`config.mk`:
```
export PLATFORM = asap7
export DESIGN_NAME = remex_link
export DESIGN_NICKNAME = d
export VERILOG_FILES = /design/src/rtl/remex_link.sv
export SDC_FILE = /design/constraint.sdc
export NUM_CORES = 1
export LEC_CHECK = 0
export BUFFER_PORTS_ARGS = -buffer_cell BUFx2_ASAP7_75t_R
export CELL_PAD_IN_SITES_DETAIL_PLACEMENT = 0
export CELL_PAD_IN_SITES_GLOBAL_PLACEMENT = 1
export CORE_MARGIN = 1
export CORE_UTILIZATION = 40
export CORNER = TC
export DETAILED_ROUTE_END_ITERATION = 6
export GPL_ROUTABILITY_DRIVEN = 0
export GPL_TIMING_DRIVEN = 0
export PLACE_DENSITY_LB_ADDON = 0.3
export SYNTH_ARGS = -nofsm -noshare
export SYNTH_HDL_FRONTEND = slang
export SYNTH_SLANG_ARGS = --single-unit
```
`constraint.sdc`:
```
# times in ps, capacitances in fF
create_clock -name clk_i -period 1040 [get_ports clk_i]
set_input_delay 52 -clock clk_i [delete_from_list [all_inputs] [get_ports clk_i]]
set_output_delay 52 -clock clk_i [all_outputs]
set_load 1 [all_outputs]
```
`src/rtl/remex_link.sv`:
```
// Generic circular FIFO: registered pointers/count, read data combinational from the head.
// Push when full is dropped unless paired with a pop; empty push+pop passes the word through.
module remex_fifo #(
    parameter int W          = 8,
    parameter int DEPTH_LOG2 = 2
) (
    input  logic         core_clk,
    input  logic         arst_n,
    input  logic         push,
    input  logic [W-1:0] push_dat,
    input  logic         pop,
    output logic [W-1:0] pop_dat,
    output logic         full,
    output logic         empty
);
    localparam int DEPTH = 1 << DEPTH_LOG2;
    localparam logic [DEPTH_LOG2:0] FULL_CNT = (DEPTH_LOG2 + 1)'(DEPTH);

    logic [W-1:0]          mem [DEPTH];
    logic [DEPTH_LOG2-1:0] wr_ptr;
    logic [DEPTH_LOG2-1:0] rd_ptr;
    logic [DEPTH_LOG2:0]   count;
    logic                  do_push;
    logic                  do_pop;

    assign empty   = (count == '0);
    assign full    = (count == FULL_CNT);
    assign do_push = push & (~full | pop);
    assign do_pop  = pop & (~empty | push);
    assign pop_dat = empty ? push_dat : mem[rd_ptr];

    always_ff @(posedge core_clk or negedge arst_n) begin
        if (!arst_n) begin
            wr_ptr <= '0;
            rd_ptr <= '0;
            count  <= '0;
        end else begin
            if (do_push) wr_ptr <= wr_ptr + 1'b1;
            if (do_pop)  rd_ptr <= rd_ptr + 1'b1;
            case ({do_push, do_pop})
                2'b10:   count <= count + 1'b1;
                2'b01:   count <= count - 1'b1;
                default: count <= count;
            endcase
        end
    end

    always_ff @(posedge core_clk) begin
        if (do_push) mem[wr_ptr] <= push_dat;
    end
endmodule

// Wishbone 16-bit slave bridging CPU registers to an 8N1 serial link via TX/RX FIFOs.
// ack one clock after strobe (every second cycle back-to-back); TX drops on full FIFO, RX drops on full FIFO.
module remex_link #(
    parameter logic [15:0] DIV_RESET  = 16'd7,
    parameter int          DEPTH_LOG2 = 2
) (
    input  logic        clk_i,
    input  logic        reset_in,
    input  logic        cyc_i,
    input  logic        stb_i,
    input  logic        we_i,
    input  logic [1:0]  adr_i,
    input  logic [1:0]  sel_i,
    input  logic [15:0] dat_i,
    output logic [15:0] dat_o,
    output logic        ack_o,
    output logic        tx_o,
    input  logic        rx_i
);
    typedef enum logic [1:0] {TX_IDLE, TX_START, TX_DATA, TX_STOP} tx_state_t;
    typedef enum logic [2:0] {RX_IDLE, RX_START, RX_DATA, RX_STOP, RX_WAIT} rx_state_t;

    logic        access;
    logic        req_we;
    logic [1:0]  req_adr;
    logic [1:0]  req_sel;
    logic [15:0] req_dat;
    logic        rx_pop_pend;
    logic [15:0] rd_mux;
    logic [15:0] status;
    logic [15:0] div;
    logic        rx_ovf, tx_ovf, frame_err;

    logic        wr_stb, tx_push, rx_pop, st_clr;
    logic        tx_pop, tx_full, tx_empty;
    logic [7:0]  tx_head;
    logic        rx_push, rx_full, rx_empty;
    logic [7:0]  rx_head;

    tx_state_t   tx_state, tx_state_n;
    logic [15:0] tx_timer, tx_timer_n;
    logic [2:0]  tx_bit, tx_bit_n;
    logic [7:0]  tx_shift, tx_shift_n;
    logic        tx_o_n;

    rx_state_t   rx_state, rx_state_n;
    logic [15:0] rx_timer, rx_timer_n;
    logic [2:0]  rx_bit, rx_bit_n;
    logic [7:0]  rx_shift, rx_shift_n;
    logic        rx_meta, rx_s, rx_prev;
    logic        rx_ovf_set, ferr_set;

    // Bus request is captured on the strobe edge; its side effects land in the ack cycle.
    assign access  = cyc_i & stb_i & ~ack_o;
    assign wr_stb  = ack_o & req_we;
    assign tx_push = wr_stb & (req_adr == 2'd0) & req_sel[0];
    assign st_clr  = wr_stb & (req_adr == 2'd1) & req_sel[0];
    assign rx_pop  = ack_o & rx_pop_pend;

    assign status = {10'd0, frame_err, tx_ovf, rx_ovf,
                     (tx_state == TX_IDLE) & tx_empty, tx_full, ~rx_empty};

    always_comb begin
        rd_mux = 16'd0;
        case (adr_i)
            2'd0:    if (!rx_empty) rd_mux = {8'h00, rx_head};
            2'd1:    rd_mux = status;
            2'd2:    rd_mux = div;
            default: rd_mux = 16'd0;
        endcase
    end

    always_ff @(posedge clk_i or negedge reset_in) begin
        if (!reset_in) begin
            ack_o       <= 1'b0;
            dat_o       <= 16'd0;
            req_we      <= 1'b0;
            req_adr     <= 2'd0;
            req_sel     <= 2'd0;
            req_dat     <= 16'd0;
            rx_pop_pend <= 1'b0;
        end else begin
            ack_o       <= access;
            dat_o       <= (access & ~we_i) ? rd_mux : 16'd0;
            rx_pop_pend <= access & ~we_i & (adr_i == 2'd0) & ~rx_empty;
            if (access) begin
                req_we  <= we_i;
                req_adr <= adr_i;
                req_sel <= sel_i;
                req_dat <= dat_i;
            end
        end
    end

    always_ff @(posedge clk_i or negedge reset_in) begin
        if (!reset_in) begin
            div       <= DIV_RESET;
            rx_ovf    <= 1'b0;
            tx_ovf    <= 1'b0;
            frame_err <= 1'b0;
        end else begin
            if (wr_stb && req_adr == 2'd2) begin
                if (req_sel[0]) div[7:0]  <= req_dat[7:0];
                if (req_sel[1]) div[15:8] <= req_dat[15:8];
            end
            // A new error event wins over a clear issued in the same cycle.
            rx_ovf    <= rx_ovf_set | (rx_ovf & ~(st_clr & req_dat[3]));
            tx_ovf    <= (tx_push & tx_full & ~tx_pop) | (tx_ovf & ~(st_clr & req_dat[4]));
            frame_err <= ferr_set | (frame_err & ~(st_clr & req_dat[5]));
        end
    end

    remex_fifo #(.W(8), .DEPTH_LOG2(DEPTH_LOG2)) u_tx_fifo (
        .core_clk (clk_i),
        .arst_n   (reset_in),
        .push     (tx_push),
        .push_dat (req_dat[7:0]),
        .pop      (tx_pop),
        .pop_dat  (tx_head),
        .full     (tx_full),
        .empty    (tx_empty)
    );

    remex_fifo #(.W(8), .DEPTH_LOG2(DEPTH_LOG2)) u_rx_fifo (
        .core_clk (clk_i),
        .arst_n   (reset_in),
        .push     (rx_push),
        .push_dat (rx_shift_n),
        .pop      (rx_pop),
        .pop_dat  (rx_head),
        .full     (rx_full),
        .empty    (rx_empty)
    );

    always_ff @(posedge clk_i or negedge reset_in) begin
        if (!reset_in) begin
            tx_state <= TX_IDLE;
            tx_timer <= 16'd0;
            tx_bit   <= 3'd0;
            tx_shift <= 8'd0;
            tx_o     <= 1'b1;
        end else begin
            tx_state <= tx_state_n;
            tx_timer <= tx_timer_n;
            tx_bit   <= tx_bit_n;
            tx_shift <= tx_shift_n;
            tx_o     <= tx_o_n;
        end
    end

    always_comb begin
        tx_state_n = tx_state;
        tx_timer_n = tx_timer;
        tx_bit_n   = tx_bit;
        tx_shift_n = tx_shift;
        tx_pop     = 1'b0;
        case (tx_state)
            TX_IDLE: begin
                if (!tx_empty) begin
                    tx_pop     = 1'b1;
                    tx_shift_n = tx_head;
                    tx_timer_n = div;
                    tx_state_n = TX_START;
                end
            end
            TX_START: begin
                if (tx_timer == 16'd0) begin
                    tx_state_n = TX_DATA;
                    tx_timer_n = div;
                    tx_bit_n   = 3'd0;
                end else begin
                    tx_timer_n = tx_timer - 16'd1;
                end
            end
            TX_DATA: begin
                if (tx_timer == 16'd0) begin
                    tx_timer_n = div;
                    if (tx_bit == 3'd7) begin
                        tx_state_n = TX_STOP;
                    end else begin
                        tx_bit_n   = tx_bit + 3'd1;
                        tx_shift_n = {1'b0, tx_shift[7:1]};
                    end
                end else begin
                    tx_timer_n = tx_timer - 16'd1;
                end
            end
            TX_STOP: begin
                if (tx_timer == 16'd0) tx_state_n = TX_IDLE;
                else                   tx_timer_n = tx_timer - 16'd1;
            end
            default: tx_state_n = TX_IDLE;
        endcase
        // Line level is registered from the next state so tx_o is glitch-free.
        case (tx_state_n)
            TX_START: tx_o_n = 1'b0;
            TX_DATA:  tx_o_n = tx_shift_n[0];
            default:  tx_o_n = 1'b1;
        endcase
    end

    always_ff @(posedge clk_i or negedge reset_in) begin
        if (!reset_in) begin
            rx_meta  <= 1'b1;
            rx_s     <= 1'b1;
            rx_prev  <= 1'b1;
            rx_state <= RX_IDLE;
            rx_timer <= 16'd0;
            rx_bit   <= 3'd0;
            rx_shift <= 8'd0;
        end else begin
            rx_meta  <= rx_i;
            rx_s     <= rx_meta;
            rx_prev  <= rx_s;
            rx_state <= rx_state_n;
            rx_timer <= rx_timer_n;
            rx_bit   <= rx_bit_n;
            rx_shift <= rx_shift_n;
        end
    end

    always_comb begin
        rx_state_n = rx_state;
        rx_timer_n = rx_timer;
        rx_bit_n   = rx_bit;
        rx_shift_n = rx_shift;
        rx_push    = 1'b0;
        ferr_set   = 1'b0;
        case (rx_state)
            RX_IDLE: begin
                if (rx_prev && !rx_s) begin
                    rx_state_n = RX_START;
                    // (DIV+1)/2 clocks to mid start bit, expressed as a reload value.
                    rx_timer_n = (div - 16'd1) >> 1;
                end
            end
            RX_START: begin
                if (rx_timer == 16'd0) begin
                    if (rx_s) begin
                        rx_state_n = RX_IDLE;
                    end else begin
                        rx_state_n = RX_DATA;
                        rx_timer_n = div;
                        rx_bit_n   = 3'd0;
                    end
                end else begin
                    rx_timer_n = rx_timer - 16'd1;
                end
            end
            RX_DATA: begin
                if (rx_timer == 16'd0) begin
                    rx_shift_n = {rx_s, rx_shift[7:1]};
                    rx_timer_n = div;
                    if (rx_bit == 3'd7) rx_state_n = RX_STOP;
                    else                rx_bit_n   = rx_bit + 3'd1;
                end else begin
                    rx_timer_n = rx_timer - 16'd1;
                end
            end
            RX_STOP: begin
                if (rx_timer == 16'd0) begin
                    if (rx_s) begin
                        rx_push    = 1'b1;
                        rx_state_n = RX_IDLE;
                    end else begin
                        ferr_set   = 1'b1;
                        rx_state_n = RX_WAIT;
                    end
                end else begin
                    rx_timer_n = rx_timer - 16'd1;
                end
            end
            RX_WAIT: begin
                if (rx_s) rx_state_n = RX_IDLE;
            end
            default: rx_state_n = RX_IDLE;
        endcase
        rx_ovf_set = rx_push & rx_full & ~rx_pop;
    end
endmodule

```
Word level (Yosys, flattened, before mapping)
Memory sizes are Yosys's and may differ from the RTL's.
Cells that the tools add are included.
- $add $sub $neg: 13
- equal/unequal tests: 36
- mux-type cells: 58
- bitwise gates (word level): 44
- reduce and logical (&&, ||, !) cells: 26
- operator list (kind ; number):
    16-bit 2-to-1 mux ; 9
    16-bit one-hot mux with 3 select lines ; 2
    16-bit one-hot mux with 4 select lines ; 1
    8-bit 2-to-1 mux ; 6
    16-bit by 1-bit subtractor with 16-bit output (second input constant) ; 3
    3-bit 2-to-1 mux ; 14
    16-bit logical NOT ; 2
    2-bit inequality test (second input constant) ; 14
    1-bit AND ; 26
    3-bit one-hot mux with 2 select lines ; 4
    8-bit one-hot mux with 2 select lines ; 1
    3-bit == test (second input constant) ; 5
    3-bit one-hot mux with 5 select lines ; 1
    2-bit == test (second input constant) ; 7
    3-bit by 1-bit adder with 3-bit output (second input constant) ; 4
    2-bit by 1-bit == test with 1-bit output (second input constant) ; 6
    1-bit 2-to-1 mux ; 12
    2-bit 2-to-1 mux ; 6
    4-bit AND reduction ; 3
    1-bit inverter ; 11
    2-bit nonzero test ; 5
    3-bit logical NOT ; 3
    2-bit by 1-bit adder with 2-bit output (second input constant) ; 4
    2-bit one-hot mux with 4 select lines ; 1
    14 further kinds ; 27
- bits in registers: 135
- memory bits (writable): 64
- input port bits: 26
- output and inout port bits: 18
- memories: 2
- memory list (name ; words ; width ; rd ports ; clocked after memory_dff ; wr ports ; RTL line ; source):
    u_rx_fifo.mem ; 4 ; 8 ; 1 ; 0 ; 1 ; 19 ; logic [W-1:0] mem [DEPTH];
    u_tx_fifo.mem ; 4 ; 8 ; 1 ; 0 ; 1 ; 19 ;

Depth between registers and ports, before layout
Gate-level depths: netlist (run 1).
- word-level depth: 7
- mapped depth: 9
- depth with buffers taken out: 6

By module
Synthesis (run 1) repeated with hierarchy kept, for this count alone.
- cell total of the unflattened synthesis: 1161
- area total of the unflattened synthesis: 160.511 um^2
- modules (own cells, without submodules) (module ; instances ; cells each ; area an instance (um^2) ; sequential area each (um^2)):
    remex_link ; 1 ; 713 ; 101.521 ; 45.869
    remex_fifo ; 2 ; 224 ; 29.495 ; 11.985

Worst setup path before layout (run 1)
Ideal clock, no wire load.
- path type: register -> register
- start point: reg rx_timer[13]
- end point: mem u_rx_fifo.mem[2][6]
- library setup time: 18.4 ps
- arrival: 321.4 ps
- data required time: 1021.6 ps
- setup slack: 700.3 ps
- stages on the path, launching flop included: 9
- clock period less this slack: 339.7 ps
- path through: DFFASRHQNx1 > AND5x2 > NAND2x1 > OR5x2 > OR3x1 > BUFx6f > BUFx12f > NAND2x1 > OA21x2
- longest elaborated chain between the ends: 6
- RTL lines (what ; RTL line ; source):
    from (decl) ; 99 ; logic [15:0] rx_timer, rx_timer_n;
    from (signal assigned) ; 268 ; rx_timer <= rx_timer_n;
    16-bit logical NOT (*) ; 303, 313 ;
    1-bit 2-to-1 mux ; 313 ; if (rx_timer == 16'd0) begin
    1-bit 2-to-1 mux ; 281 ; case (rx_state)
    1-bit AND ; 28 ; assign do_push = push & (~full | pop);
    1-bit 2-to-1 mux ; 49 ; if (do_push) mem[wr_ptr] <= push_dat;
    1-bit 2-to-1 mux (not written as such) ; 49 ;
    to (decl) ; 19 ;
Mark *: on every way between the ends. The rest lies on a longest branch, timed or not.

Worst setup path after layout (run 1)
- start point: reg rx_timer[13]
- end point: mem u_rx_fifo.mem[2][7]
The elaborated chain is that of the path after synthesis.

==> impl_metrics.toml, run 1 <==
[floorplan]
chipWidth_microns = 21.5
initial_core_util = 0.408
coreArea_sq_um = 373
rows = 71
die_h_microns = 21.5
ioPinCount = 44
die_area_sq_um = 462

[timing]
timing.fmax_mhz = 2680
post-route-period-util = 0.358
slew_headroom = 0.460
finalCriticalPeriod_ps = 373
setup_viol = 0
final.setup.worst_slack_ps = 667
report.final.slew_viol_count = 0
tightest_slew_ps = 173
fin_skew_ps = 7.56
fin_tns_setup_ps = 0
hold_slack_ps = 11.3
rsz0062_at_grt = "false"
finalHoldViolCount = 0

[worst_setup_path]
crit_top_cell = "NAND2x1"
slowest_delay_ps = 79
crit_family = "simple AND/OR/NAND/NOR gates"
worstSetupStartpointType = "flip-flop"
worstSetupEndpointType = "flip-flop"
worst-endpoint-arrival_ps = 448
crit_start = "rx_timer[13]"
reg2reg_slack_ps = 667
reg2reg_depth = 8
r2r_end = "u_rx_fifo.mem[2][7]"
slowest_stage = "DFFASRHQNx1"
reg2reg_from = "rx_timer[13]"
worstSetupPathType = "flip-flop to flip-flop"
crit_buf_inv = 2
cp_max_fo = 10
path_depth = 8
cp-endpoint = "u_rx_fifo.mem[2][7]"
cp.required_ps = 1115
cp_cell_sequence = "AND5x2 -> NAND2x1 -> OR5x2 -> OR3x1 -> BUFx6f -> BUFx12f -> NAND2x1 -> OA21x2"

[synthesis]
ys_seq_area_frac = 0.460
yosysWarnings = 1
synth_largest_area_cell = "DFFASRHQNx1"
synth_cells = 1074
syn_avg_cell_area_sq_um = 0.141
netlist.area_leader.share = 0.337
async_flop_share = 0.678
synth_seq_cells = 199
synth_top_flop_cell = "DFFASRHQNx1"
synth.distinct_cells = 42
syn_area_sq_um = 152
synth.area.top_cells = "DFFASRHQNx1, DFFHQNx1, OA21x2"

[global_route]
grt_pass1_wl_microns = 4980
grt_usage = 0.0852
globalRouteOverflowTotal = 0
grt_pass1_vias = 9427
grt_max_degree = 51

[final_layout]
drive_gt1_frac = 0.313
fillers = 1948
n_antenna_cell = 0
final_area_sq_um = 175
area_growth_syn_to_layout_pct = 15.2
final_util = 0.470
nNetsFinal = 1345

[cts]
cts_tree = "built"
cts_setup_buffers = 0
cts.sinks = 199
cts_made_buffers = 17
clkSlewWorstSetupHoldPaths_ps = 19
h-tree-depth = 4
cts-root-buf = "BUFx4"
clock_latency_ps = 90
cts.path.max_buffers = 2

[placement]
dpl_cell_area_sq_um = 166
dp_slack_ps = 671
place_hpwl_microns = 2340
place.port_buffers = 43

[hold_path]
hp-class = "primary input to flip-flop"
whs_path_depth = 3

[pwr]
pwr-share-comb = 0.337
p_clk_frac = 0.228
seqPwrFrac = 0.435
p_leak_uw = 0.146
pwr_density_cell_nw_per_um2 = 4330
intPower_uw = 488
power.switching_uw = 269
netSwitchingFraction = 0.356
vdd_drop_max_v = 0.00136

[flow_run]
maxCapViolations = 0

[detailed_routing]
drt-total-wl_microns = 3160
dr.pass1.iters = 4
route.vias.total = 10500
wire_per_inst_microns = 2.14
drc_errors = 0
drt_iter0_markers = 209
ant_nets = 0
avgViaCountPerCell = 7.10

[run_status]
status = "completed"
-- layout make-up --
| cell class | count | area [sq um] | share of cell area |
|---|---|---|---|
| tap | 142 | 4.14 | 0.0237 |
| timing repair buffer | 92 | 7.46 | 0.0426 |
| tie | 135 | 5.90 | 0.0337 |
| clock buffer | 22 | 4.02 | 0.0230 |
| multi-input combinational | 696 | 71.1 | 0.406 |
| sequential | 199 | 69.8 | 0.399 |
| buffer | 67 | 6.07 | 0.0346 |
| clock inverter | 10 | 1.65 | 0.00941 |
| inverter | 111 | 4.86 | 0.0277 |
-- power groups by stage --
stage	Sequential, uW	Clock [uW]	Combinational [uW]
5_1_grt	334	182	268
6_report	330	173	255
2_1_floorplan	327	0	218
3_5_place_dp	336	0	252
3_3_place_gp	336	0	249
4_1_cts	330	176	255
-- timing repair --
item | 4_1_cts | 5_1_grt
hold buffers | 43 | 4
resized for setup | 0 | 0
endpoints found under the hold margin | 59 | 4
-- flip-flops by register name, indices dropped and copies added, names as in the netlist, 16 cells and up --
signal         flops
dat_o             16
div               16
req_dat           16
rx_timer          16
tx_timer          16
u_rx_fifo.mem     32
u_tx_fifo.mem     32
-- stage by stage --
stage	total power [uW]	std cells
2_1_floorplan	546	1208
5_1_grt	784	1474
3_3_place_gp	585	1393
4_1_cts	761	1470
6_report	758	1474
3_5_place_dp	588	1395
-- worst register-to-register path, stage delays in order, from the launching register on --
cell	delay, ps
DFFASRHQNx1	79
AND5x2	63
NAND2x1	23
OR5x2	71
OR3x1	39
BUFx6f	24
BUFx12f	25
NAND2x1	13
OA21x2	23
-- kinds of logic after synthesis --
kind of cell | share of synthesized area
compound gates | 0.245
simple gates | 0.204
flops | 0.460
buf+inv | 0.0719
xor+xnor | 0.0179
fa+ha+maj | 0.00173
other cells | 0.000288
-- synth_stat cells (3+ instances only) --
library cell	instances
AND4x1	16
AND5x2	3
OR4x1	3
BUFx2	54
DFFASRHQNx1	135
AO221x1	7
DFFHQNx1	64
BUFx12f	4
BUFx3	4
OR2x2	7
AND2x2	45
NAND2x1	112
AND5x1	11
OAI22x1	20
OA22x2	3
OA211x2	32
AO21x1	98
INVx1	111
XNOR2x2	16
BUFx6f	5
NOR2x1	50
AO32x1	7
AO22x1	7
AND3x1	52
AOI21x1	42
NAND3x1	3
OR3x1	23
OAI21x1	14
OA21x2	107
-- worst min-delay path by stage --
stage	endpoint	from	slack [ps]
after floorplan	div[0]	reset_in	25
after global placement	rx_s	rx_meta	48
after detailed placement	rx_s	rx_meta	48
after CTS	req_dat[10]	dat_i[10]	0.4
after global routing	req_adr[0]	adr_i[0]	3
final	req_adr[0]	adr_i[0]	11
-- routing by layer --
| metal | routed length [microns] | GRT usage | part of all wire | vias up |
|---|---|---|---|---|
| M1 | - | - | - | 4029 |
| M2 | 1350 | 0.211 | 0.43 | 5937 |
| M3 | 1540 | 0.168 | 0.49 | 459 |
| M4 | 224 | 0.0190 | 0.071 | 47 |
| M5 | 49 | 0.0190 | 0.016 | 0 |
| M6 | 0 | 0 | 0 | 0 |
| M7 | 0 | 0 | 0 | - |
-- cells in the final DEF (no fill, tap or decap), drive strengths merged --
master | Yosys | layout
AO32 | 7 | 7
OR5 | 2 | 2
AND5 | 14 | 14
AOI22 | 2 | 2
MAJ | 2 | 2
AOI21 | 42 | 42
AO221 | 8 | 8
OR3 | 23 | 23
OA222 | 2 | 2
AND4 | 18 | 18
TIEHI | 1 | 135
AND2 | 45 | 45
INV | 111 | 118
AND3 | 52 | 52
DFFASRHQN | 135 | 135
OAI21 | 14 | 14
OR2 | 7 | 7
NOR2 | 50 | 50
AOI211 | 2 | 2
XOR2 | 1 | 1
DFFHQN | 64 | 64
BUF | 67 | 181
OA22 | 3 | 3
NAND3 | 4 | 4
OR4 | 3 | 3
AO22 | 7 | 7
NAND2 | 114 | 114
OAI22 | 20 | 20
OA21 | 107 | 107
XNOR2 | 16 | 16
CKINVDC | 0 | 3
AO222 | 1 | 1
AO21 | 98 | 98
OA211 | 32 | 32
(Power assumes the default switching activity.)
==> run 2, diff against run 1 <==
==> constraint.sdc (replaced) <==
# times in ps, capacitances in fF
create_clock -name clk_i -period 340 [get_ports clk_i]
set_input_delay 17 -clock clk_i [delete_from_list [all_inputs] [get_ports clk_i]]
set_output_delay 17 -clock clk_i [all_outputs]
set_load 1 [all_outputs]
==> run 2 against run 1 <==
Against the previous run: the run now ends with setup timing unresolved; count of clock-buffer cells in the layout unchanged; core utilization increased by 2.5 points; sequential share of layout area decreased by 2.0 points; wire length increased by 4.6%; clock power increased to 3.1 times the previous value; die area unchanged; final area increased by 5.3%; sequential cell count unchanged; setup slack got worse by 670 ps; critical path type unchanged; critical endpoint is now u_rx_fifo.mem[2][5]; largest power group unchanged; highest routed layer unchanged.
==> impl_metrics.toml, run 2 (same netlist as run 1, synthesis figures left out) <==
[run_status]
status = "complete, but fails checks"
violations = "setup timing"

[timing]
rsz0062_at_grt = "true"
finalCriticalPeriod_ps = 341
final.setup.worst_slack_ps = -1.24
fin_tns_setup_ps = -1.24
timing.fmax_mhz = 2930
report.final.slew_viol_count = 0
finalHoldViolCount = 0
slew_headroom = 0.442
post-route-period-util = 1.00
fin_skew_ps = 7.26
setup_viol = 1
tightest_slew_ps = 179

[global_route]
globalRouteOverflowTotal = 0
grt_max_degree = 51
grt_pass1_wl_microns = 5150
grt_usage = 0.0879
grt_pass1_vias = 9900

[worst_setup_path]
worstSetupPathType = "flip-flop to flip-flop"
cp.required_ps = 415
slowest_stage = "DFFASRHQNx1"
slowest_delay_ps = 74
worstSetupEndpointType = "flip-flop"
worstSetupStartpointType = "flip-flop"
cp_cell_sequence = "AND5x2 -> NAND2x1 -> OR5x2 -> OR3x1 -> BUFx6f -> BUFx3 -> NAND2x1 -> OA21x2"
reg2reg_depth = 8
crit_top_cell = "NAND2x1"
cp_max_fo = 7
worst-endpoint-arrival_ps = 416

[cts]
cts.path.max_buffers = 2
cts_made_buffers = 17
cts.sinks = 199
cts-root-buf = "BUFx4"
clkSlewWorstSetupHoldPaths_ps = 18
cts_tree = "built"
h-tree-depth = 4
clock_latency_ps = 89

[placement]
dpl_cell_area_sq_um = 166
place_hpwl_microns = 2340
dp_slack_ps = -29.3
place.port_buffers = 43

[final_layout]
area_growth_syn_to_layout_pct = 21.4
final_util = 0.495
nNetsFinal = 1447
largestRegisters = "u_rx_fifo.mem: 32 flops, u_tx_fifo.mem: 32 flops"
drive_gt1_frac = 0.368
final_area_sq_um = 184
final_cell_mix = "BUFx2, DFFASRHQNx1, TIEHIx1"
mostFrequentLayoutCell = "BUFx2"
n_antenna_cell = 0

[floorplan]
die_area_sq_um = 462
chipWidth_microns = 21.5
rows = 71
coreArea_sq_um = 373
initial_core_util = 0.408
ioPinCount = 44
die_h_microns = 21.5

[hold_path]
whs_path_depth = 4
hp-class = "primary input to flip-flop"

[pwr]
vdd_drop_max_v = 0.00461
power.total_uw = 2410
p_leak_uw = 0.161
pwr_density_cell_nw_per_um2 = 13100

[detailed_routing]
avgViaCountPerCell = 7.01
drc_errors = 0
ant_nets = 0
route.vias.total = 11100
drt_iter0_markers = 228
dr.pass1.iters = 4
wire_per_inst_microns = 2.10
drt-total-wl_microns = 3300

[flow_run]
maxCapViolations = 0
[run 2: path summary, 6_finish.rpt]
| kind | start | to | slack, ps |
|---|---|---|---|
| max in group asynchronous | reset_in | rx_shift[3] | 229 |
| worst min-delay path | we_i | dat_o[8] | 8 |
| min in group asynchronous | reset_in | rx_bit[0] | 15 |
| worst max-delay path | rx_timer[9] | u_rx_fifo.mem[2][5] | -1 |
| worst min register to register | rx_meta | rx_s | 48 |
| worst max register to register | rx_timer[9] | u_rx_fifo.mem[2][5] | -1 |
[run 2: final cells by class]
| type | instances | area [sq um] |
|---|---|---|
| plain buffers | 66 | 6.08 |
| clock buffers | 22 | 4.02 |
| clock inverters | 10 | 1.65 |
| fillers | 1970 | 188 |
| inverters | 111 | 4.86 |
| multi-input cells | 696 | 71.9 |
| flip-flops and latches | 199 | 69.8 |
| well taps | 142 | 4.14 |
| tie cells | 135 | 5.90 |
| repair buffers | 195 | 16.0 |
[run 2: report_power, final]
group          total (uW)  switching [uW]  internal (uW)
registers             984             142            842
clock network         530             270            260
logic                 899             440            459
total                2410             852           1560
[run 2: per-stage QoR]
stage / hold slack, ps / std cells
floorplan: -9.67 / 1208
global placement: 22.6 / 1393
detailed placement: 22.6 / 1395
CTS: 0.824 / 1551
global route: 1.33 / 1576
finish: 8.45 / 1576
[run 2: layer usage]
metal / wire, microns / vias to the layer above / global-route usage
M7: 0 / - / 0
M6: 0 / 0 / 0
M5: 49 / 0 / 0.0192
M4: 242 / 42 / 0.0176
M3: 1620 / 511 / 0.175
M2: 1390 / 6265 / 0.218
M1: - / 4233 / -
[run 2: worst max-delay path, delay by kind of cell (launching register included)]
family	cells	cell delay (ps)
AO/OA/AOI/OAI	1	23
buffers and inverters	2	45
flip-flops	1	74
AND/OR/NAND/NOR	5	179
[run 2: what timing repair did]
| action | 4_1_cts | 5_1_grt |
|---|---|---|
| endpoints found under the setup margin | 68 | 27 |
| pin swaps | 8 | 10 |
| resized for setup | 4 | 13 |
| setup buffers | 29 | 22 |
| cloned | 0 | 4 |
| hold buffers | 95 | 0 |
| hold endpoints to repair | 76 | 0 |
